==> src/rtl/lsu_misalign_ctrl.sv <==
// lsu_misalign_ctrl: request-side load/store stage in front of the data TCM.
// Turns byte/half/word accesses at any byte address into word-aligned
// accesses. Accesses that cross a word boundary are split into two.
// Load data is merged and extended, then returned as one registered response.
// Ports:
//   clk, rst_n (sync, active-low)
//   req_*/addr_i/we_i/data_type_i/data_sign_ext_i/wdata_i : request in
//   mem_* : word-aligned TCM access (rdata valid one cycle after mem_req_o)
//   rsp_valid_o/rdata_o/err_o : registered one-cycle response
module lsu_misalign_ctrl #(
    parameter int DATA_WIDTH = 32,
    parameter int ADDR_WIDTH = 32
) (
    input  logic                  clk,
    input  logic                  rst_n,
    input  logic                  req_valid_i,
    output logic                  req_ready_o,
    input  logic [ADDR_WIDTH-1:0] addr_i,
    input  logic                  we_i,
    input  logic [1:0]            data_type_i,
    input  logic                  data_sign_ext_i,
    input  logic [DATA_WIDTH-1:0] wdata_i,
    output logic                  mem_req_o,
    output logic [ADDR_WIDTH-1:0] mem_addr_o,
    output logic                  mem_we_o,
    output logic [3:0]            mem_be_o,
    output logic [DATA_WIDTH-1:0] mem_wdata_o,
    input  logic [DATA_WIDTH-1:0] mem_rdata_i,
    output logic                  rsp_valid_o,
    output logic [DATA_WIDTH-1:0] rdata_o,
    output logic                  err_o
);

    typedef enum logic [2:0] {
        S_IDLE = 3'd0,
        S_ACC0 = 3'd1,
        S_ACC1 = 3'd2,
        S_CAPT = 3'd3,
        S_ERR  = 3'd4
    } state_t;

    state_t r_state;
    state_t w_next;

    logic [1:0]            r_off;
    logic [ADDR_WIDTH-1:0] r_waddr;
    logic [7:0]            r_be8;
    logic [63:0]           r_wd64;
    logic                  r_split;
    logic                  r_we;
    logic [1:0]            r_type;
    logic                  r_sext;
    logic [31:0]           r_lo;

    logic                  w_accept;
    logic [3:0]            w_base_be;
    logic [7:0]            w_be8;
    logic [63:0]           w_wd64;
    logic                  w_split;
    logic [55:0]           w_cat;
    logic [31:0]           w_r;
    logic [31:0]           w_ext;

    assign req_ready_o = (r_state == S_IDLE);
    assign w_accept    = req_valid_i && req_ready_o;

    always_comb begin
        w_base_be = 4'b1111;
        case (data_type_i)
            2'b00:   w_base_be = 4'b0001;
            2'b01:   w_base_be = 4'b0011;
            default: w_base_be = 4'b1111;
        endcase
    end

    assign w_be8   = {4'h0, w_base_be} << addr_i[1:0];
    assign w_wd64  = {32'h0, wdata_i} << {addr_i[1:0], 3'b000};
    assign w_split = ((data_type_i == 2'b01) && (addr_i[1:0] == 2'd3)) ||
                     ((data_type_i == 2'b10) && (addr_i[1:0] != 2'd0));

    // Byte 3 of the high word is never needed: the widest crossing access
    // (word at offset 3) ends at byte 6 of the merged pair.
    assign w_cat = r_split ? {mem_rdata_i[23:0], r_lo}
                           : {24'h0, mem_rdata_i};

    always_comb begin
        w_r = w_cat[31:0];
        case (r_off)
            2'd0: w_r = w_cat[31:0];
            2'd1: w_r = w_cat[39:8];
            2'd2: w_r = w_cat[47:16];
            2'd3: w_r = w_cat[55:24];
            default: w_r = w_cat[31:0];
        endcase
    end

    always_comb begin
        w_ext = w_r;
        case (r_type)
            2'b00:   w_ext = {{24{r_sext & w_r[7]}}, w_r[7:0]};
            2'b01:   w_ext = {{16{r_sext & w_r[15]}}, w_r[15:0]};
            default: w_ext = w_r;
        endcase
    end

    always_ff @(posedge clk) begin
        if (!rst_n) begin
            r_state <= S_IDLE;
        end else begin
            r_state <= w_next;
        end
    end

    always_comb begin
        w_next      = r_state;
        mem_req_o   = 1'b0;
        mem_addr_o  = '0;
        mem_we_o    = 1'b0;
        mem_be_o    = 4'h0;
        mem_wdata_o = '0;
        unique case (r_state)
            S_IDLE: begin
                if (req_valid_i) begin
                    w_next = (data_type_i == 2'b11) ? S_ERR : S_ACC0;
                end
            end
            S_ACC0: begin
                mem_req_o   = 1'b1;
                mem_addr_o  = r_waddr;
                mem_we_o    = r_we;
                mem_be_o    = r_be8[3:0];
                mem_wdata_o = r_wd64[31:0];
                w_next      = r_split ? S_ACC1 : S_CAPT;
            end
            S_ACC1: begin
                mem_req_o   = 1'b1;
                mem_addr_o  = r_waddr + ADDR_WIDTH'(4);
                mem_we_o    = r_we;
                mem_be_o    = r_be8[7:4];
                mem_wdata_o = r_wd64[63:32];
                w_next      = S_CAPT;
            end
            S_CAPT:  w_next = S_IDLE;
            S_ERR:   w_next = S_IDLE;
            default: w_next = S_IDLE;
        endcase
    end

    always_ff @(posedge clk) begin
        if (!rst_n) begin
            r_off       <= 2'd0;
            r_waddr     <= '0;
            r_be8       <= 8'h0;
            r_wd64      <= 64'h0;
            r_split     <= 1'b0;
            r_we        <= 1'b0;
            r_type      <= 2'b00;
            r_sext      <= 1'b0;
            r_lo        <= 32'h0;
            rsp_valid_o <= 1'b0;
            rdata_o     <= '0;
            err_o       <= 1'b0;
        end else begin
            rsp_valid_o <= 1'b0;
            if (w_accept) begin
                r_off   <= addr_i[1:0];
                r_waddr <= {addr_i[ADDR_WIDTH-1:2], 2'b00};
                r_be8   <= w_be8;
                r_wd64  <= w_wd64;
                r_split <= w_split;
                r_we    <= we_i;
                r_type  <= data_type_i;
                r_sext  <= data_sign_ext_i;
            end
            if (r_state == S_ACC1) begin
                r_lo <= mem_rdata_i;
            end
            if (r_state == S_CAPT) begin
                rsp_valid_o <= 1'b1;
                err_o       <= 1'b0;
                rdata_o     <= r_we ? '0 : w_ext;
            end
            if (r_state == S_ERR) begin
                rsp_valid_o <= 1'b1;
                err_o       <= 1'b1;
                rdata_o     <= '0;
            end
        end
    end

endmodule

==> config.mk <==
export PLATFORM = asap7
export DESIGN_NAME = lsu_misalign_ctrl
export DESIGN_NICKNAME = d
export VERILOG_FILES = /design/src/rtl/lsu_misalign_ctrl.sv
export SDC_FILE = /design/constraint.sdc
export NUM_CORES = 1
export LEC_CHECK = 0
export BUFFER_PORTS_ARGS = -buffer_cell BUFx2_ASAP7_75t_R
export CAP_MARGIN = 20
export CORE_AREA = 1.5 1.5 17 17.2
export CORNER = TC
export CTS_CLUSTER_SIZE = 12
export DETAILED_ROUTE_END_ITERATION = 10
export DIE_AREA = 0 0 18.5 18.7
export MAX_ROUTING_LAYER = M5
export PLACE_DENSITY = 0.87
export SLEW_MARGIN = 20
export SYNTH_ARGS = -nofsm -noshare
export SYNTH_HDL_FRONTEND = slang
export SYNTH_SLANG_ARGS = --single-unit
==> constraint.sdc <==
# times in ps, capacitances in fF
create_clock -name clk -period 1020 [get_ports clk]
set_input_delay 153 -clock clk [delete_from_list [all_inputs] [get_ports clk]]
set_output_delay 153 -clock clk [all_outputs]
set_load 5 [all_outputs]
==> impl_results.md, run 1 <==
* Worst Clk Skew at 6.081 ps
* # clock sinks at 169
* Register area share after synthesis at 33.77%
* Mapped Area at 145.9 µm²
* Fin area at 164.4 µm²
* Switch Pwr at 0.0001892 W
* Fin nets at 1409
* WP data required at 867 ps
* Largest family of logic cells by synthesized area: compound AO/OA/AOI/OAI gates
* Count of final setup violators at 0
* Register share of total power at 40.1%
* CTS tree: done
* Largest fanout on the critical path at 32
* Fmax at 1442 MHz
* DP Worst Slack at 418.8 ps
* Synth top area cells: DFFHQNx1 (34%), OA211x2 (10%), NAND2x1 (5.9%), BUFx2 (5.6%), AND2x2 (5.5%)
* Synth cell types at 36
* Final hold violations at 0
* Vias at 11673
* Ys Warns at 1
* Hold Crit Class: reg -> reg
* Clock Power Share at 33.4%
* M2 WL at 1283 µm
* Routed Antenna Nets at 0
* Rows at 57
* Fin util at 69.16%
* Pleak at 150.6 nW
* DRC at 0
* Vias per inst at 8.146
* Synthesis-stage register bit count at 169
* Reg area at 49.28 µm²
* Synthesized area per cell at 0.1232 µm²
* Final RePlAce weighted congestion at 0.6423
* Worst-Skew Late Latency at 85 ps
* Crit path launch type: flop
* Pwr dens at 3577 nW/µm²
* Max VDD drop at 0.001471 V
* Vias in the first global route at 10359
* Ys async rst share at 0%
* Die Y at 18.70 µm
* Max-slew violation total from the final report at 0
* CP endpoint kind: output port
* Post-detail-place hpwl at 2508 µm
* Combined area of the multi-input logic cells at 83.53 µm²
* Synth Instances at 1185
* Total CTS buffers at 17
* Setup_tns at 0 ps
* Pre-Repair DR Iteration Count at 4
* Status: completed
* Max Buffers Root-to-Sink at 2
* Area leader, netlist: DFFHQNx1
* Post-synthesis compound-gate area fraction at 36.28%
* Number of fillers in the final layout at 1223
* # resized after CTS at 0
* Synth top cells by count: DFFHQNx1 (169), OA211x2 (127), BUFx2 (113)
* Port Buffers at 205
* Placed instance area at 156.3 µm²
* Worst-Margin Slew at 244.7 ps
* Critical path class: reg -> out
* Share of layout cells above drive strength 1 at 45.64%
* Pint at 0.0003986 W
* Sw frac at 32.18%
* Unrepaired setup endpoints after global routing: no
* Postcts setup bufs at 0
* Relative slew margins at 23.54%
* Post-CTS Hold Buffers at 0
* Logic pwr share at 26.6%
* Die area at 346.0 µm²
* Xor/xnor cell area share of the yosys netlist at 0%
* Drt initial violations at 454
* Top-count cell post-synth: DFFHQNx1
* Tot GR Track Use at 15.35%
* Power, Total at 0.0005880 W
* Area share of the largest cell type after synthesis at 33.77%
* CTS root buffer: BUFx4
* Final period util at 67.97%
* Core area at 237.7 µm²
* Wirelength, routed at 3497 µm
* GRT Residual Overflow at 0
* Starting Density at 61.40%
* M3 WL post-DR at 1582 µm
* Ys flop type: DFFHQNx1
* Simple-gate portion of the synthesized area at 20.95%
* Clock-pin slew on the worst setup and hold paths at 20 ps
* I/O pin cnt at 208
* Area grow syn2layout at 12.63%
* Largest net degree at the start of global routing at 84
* Adder-Cell Fraction of Synth Area at 0%
* Ant. Diodes at 0
* Maxcap violations at 0
* H-tree Lvls at 4
* First-pass GRT wire length at 5361 µm
* WL per Instance at 2.440 µm
* Critical path arrival at 540 ps
* WL M4 at 446 µm
* Final worst slack at 326.7 ps
* Final worst path period need at 693.3 ps
* Chip width at 18.50 µm
-- stage by stage --
| step | hold slack [ps] | cells |
|---|---|---|
| after global routing | 53.15 | 1433 |
| after floorplan | 50.47 | 1186 |
| after detailed placement | 52.11 | 1397 |
| after global placement | 51.95 | 1397 |
| after CTS | 52.01 | 1429 |
| final | 51.68 | 1433 |
-- cell type report --
class | instances | share of cell area [%]
multi-input cells | 798 | 50.82
clock buffers | 21 | 2.918
repair buffers | 217 | 10.09
well taps | 114 | 2.022
tie cells | 2 | 0.05322
inverters | 101 | 2.696
flip-flops and latches | 169 | 29.98
clock inverters | 11 | 1.428
-- final timing paths --
path / startpoint / endpoint / slack, ps / cells past startpoint
max: r_state[0] / mem_addr_o[23] / 327 / 7
min: rdata_o[10] / rdata_o[10] / 52 / 1
max reg2reg: r_off[0] / rdata_o[21] / 510 / 6
min reg2reg: rdata_o[10] / rdata_o[10] / 52 / 1
-- critical path, stage by stage, from the launching register on --
cell	delay, ps
DFFHQNx1	117
INVx1	46
OR3x1	96
BUFx3	73
OR4x1	51
NAND2x1	13
OA21x2	24
BUFx2	27
-- cells by family after synthesis --
logic type | count (synthesis)
buffers and inverters | 217
AND/OR/NAND/NOR | 344
other | 1
AO/OA/AOI/OAI | 454
flip-flops | 169
-- flip-flops by register name (all words and copies together) (netlist names), 2 cells and up --
name     count
r_wd64      56
r_lo        32
rdata_o     32
r_waddr     30
r_be8        7
r_state      3
r_off        2
r_type       2
-- power groups by stage --
stage               registers [W]  clock network [W]  logic [W]
floorplan                0.000236                  0   0.000136
global placement         0.000242                  0   0.000152
detailed placement       0.000243                  0   0.000153
CTS                      0.000236           0.000197   0.000153
global route             0.000236           0.000203   0.000162
finish                   0.000236           0.000196   0.000156
-- routing by layer --
layer / part of all wire, % / vias up / global-route usage, %
M2: 37 / 6109 / 28.33
M6: 0 / 0 / -
M3: 45 / 947 / 22.00
M5: 5.3 / 0 / 4.030
M7: 0 / - / -
M1: - / 4475 / -
M4: 13 / 142 / 3.420
-- cell usage in the layout (no fill, tap or decap), types with 35 or more instances in the layout --
| master | Yosys | layout |
|---|---|---|
| AO22x1 | 35 | 35 |
| INVx1 | 101 | 100 |
| NAND2x1 | 99 | 99 |
| AND2x2 | 91 | 91 |
| NOR2x1 | 50 | 50 |
| OA211x2 | 127 | 127 |
| AO21x1 | 84 | 84 |
| BUFx2 | 113 | 205 |
| DFFHQNx1 | 169 | 169 |
| OA21x2 | 76 | 76 |
Note: power is estimated with default switching activity, not from simulation.
==> run 2, diff against run 1 <==
CORE_AREA = 1.5 1.5 18.4 18.6   (was 1.5 1.5 17 17.2)
DIE_AREA = 0 0 19.9 20.1   (was 0 0 18.5 18.7)
PLACE_DENSITY = 0.79   (was 0.87)
clock period = 570 ps   (was 1020 ps; I/O delays follow)
==> run 2 against run 1 <==
Against the previous run: utilization decreased by 11 points; total power is 76% higher; sequential share of layout area decreased by 0.069 points; highest routed layer unchanged; critical path depth did not move; combinational power is 85% higher; wire length increased by 5.1%.
==> impl_results.md, run 2 (synthesized netlist as in run 1, its figures left out) <==
* Max Buffers Root-to-Sink at 2 (unchanged)
* Total CTS buffers at 17 (unchanged)
* CTS tree: done
* Largest net degree at the start of global routing at 133 (+58%)
* GR Util M3 at 19.63% (-2.4 points)
* DP Worst Slack at 70.09 ps (-348.7 ps)
* Starting Density at 51.75% (-9.7 points)
* First-pass GRT wire length at 5526 µm (+3.1%)
* Area grow syn2layout at 12.99%
* Post-detail-place hpwl at 2591 µm (+3.3%)
* Critical path arrival at 472 ps (-68 ps)
* Pleak at 151.0 nW (+0.26%)
* Final hold violations at 0 (unchanged)
* Worst-Margin Slew at 213.2 ps (-31.44 ps)
* Vias per inst at 8.152 (about the same)
* Busiest layer in global routing: M2
* I/O pin cnt at 208 (unchanged)
* Fmax at 1794 MHz
* Max VDD drop at 0.002431 V (+65%)
* Final worst path period need at 557.4 ps
* Max reg flops at 56 (unchanged)
* Worst hold stages at 2 (+1)
* Final period util at 97.79%
* Port Buffers at 205 (unchanged)
* # clock sinks at 169 (unchanged)
* Pwr dens at 6263 nW/µm² (+75%)
* Routed Antenna Nets at 0 (unchanged)
* DRC at 0 (unchanged)
* Drt initial violations at 402 (-11%)
* Crit path launch type: flop
* Final worst slack at 12.58 ps (-314.2 ps)
* Die Y at 20.10 µm (+7.5%)
* Post-CTS Hold Buffers at 0 (unchanged)
* Status: completed
* Count of final setup violators at 0 (unchanged)
* Commonest non-fill, non-tap cell in the layout: BUFx2
* GRT Residual Overflow at 0 (unchanged)
* Wirelength, routed at 3677 µm (+5.1%)
* Chip width at 19.90 µm (+7.6%)
* Pre-Repair DR Iteration Count at 4 (unchanged)
* Worst Clk Skew at 5.835 ps (-0.2456 ps)
* Unrepaired setup endpoints after global routing: no
* Rows at 62 (+8.8%)
* Largest fanout on the critical path at 7 (-78%)
* R2R cell count at 7 (+1)
* CTS root buffer: BUFx4
* Maxcap violations at 0 (unchanged)
* Final RePlAce weighted congestion at 0.6563 (+2.2%)
* Relative slew margins at 33.36% (+9.8 points)
* Most frequent cells in the layout: BUFx2 (205), DFFHQNx1 (166), OA211x2 (127)
* Vias in the first global route at 10299 (-0.58%)
* Max-slew violation total from the final report at 0 (unchanged)
* Regs by FF count: r_wd64: 56 flops, r_lo: 32 flops, rdata_o: 32 flops
* CP endpoint kind: output port
* H-tree Lvls at 4 (unchanged)
* Share of layout cells above drive strength 1 at 46.43% (+0.79 points)
* Fin nets at 1421 (+0.85%)
* Vias at 11861 (+1.6%)
* Clock-pin slew on the worst setup and hold paths at 21 ps (about the same)
* Core area at 282.0 µm² (+19%)
* Largest reg by FF count: r_wd64
* Global-route track usage on M4 at 4.449% (+1.0 points)
* WL per Instance at 2.527 µm (+3.6%)
* WP data required at 485 ps (-383 ps)
* Worst-Skew Late Latency at 85 ps (about the same)
* M2 Use GR at 25.08% (-3.2 points)
* Hold Crit Class: in -> reg
* Critical path class: reg -> out
* Tot GR Track Use at 14.01% (-1.3 points)
* Die area at 400.0 µm² (+16%)
* Setup_tns at 0 ps (unchanged)
* Ant. Diodes at 0 (unchanged)
run 2: power by group:
| group | total (W) | switching, W | internal, W |
|---|---|---|---|
| clock | 0.000330 | 0.000151 | 0.000180 |
| sequential | 0.000414 | 0.0000231 | 0.000391 |
| combinational | 0.000288 | 0.000159 | 0.000129 |
run 2: timing repair:
action,4_1_cts,5_1_grt
setup endpoints to repair,3,1
gates cloned,0,0
gates resized for setup,2,2
setup buffers,1,6
pin swaps,1,3
run 2: area by class of cell:
type	count	area, µm²
Timing Repair Buffer	229	17.22
Clock buffer	21	4.564
Inverter	101	4.432
Sequential cell	169	49.32
Tap cell	124	3.616
Multi-Input combinational cell	798	83.54
Fill cell	1490	117.1
Clock inverter	11	2.114
Tie cell	2	0.08748
run 2: worst max-delay path, cell delays in order (launching register included):
cell and delay, ps:
DFFHQNx1 59, OR4x2 61, OR4x2 58, OR4x2 58, OR3x2 46, OA211x2 36, AO221x2 37, BUFx2 28
run 2: worst paths after layout:
path | start | to | slack (ps)
worst max register to register | r_split | rdata_o[22] | 149
worst min-delay path | addr_i[10] | r_waddr[10] | 27
worst max-delay path | r_waddr[4] | mem_addr_o[31] | 13
worst min register to register | rdata_o[13] | rdata_o[13] | 52
run 2: per-stage QoR:
step                std cells  total power [W]  hold slack (ps)  util, %  area (µm²)
floorplan                1186        0.0006656            50.47        -       146.0
global placement         1416        0.0007084            52.07    55.86       157.6
detailed placement       1416        0.0007105            52.41    55.86       157.6
CTS                      1449         0.001033            23.86    58.27       164.3
global route             1455         0.001056            19.64    58.47       164.9
finish                   1455         0.001033            26.90    58.47       164.9
run 2: layer usage:
metal / routed length, µm / share of wire (%)
M3: 1662 / 45
M5: 186 / 5.1
M6: 0 / 0
M2: 1315 / 36
M4: 512 / 14
M7: 0 / 0
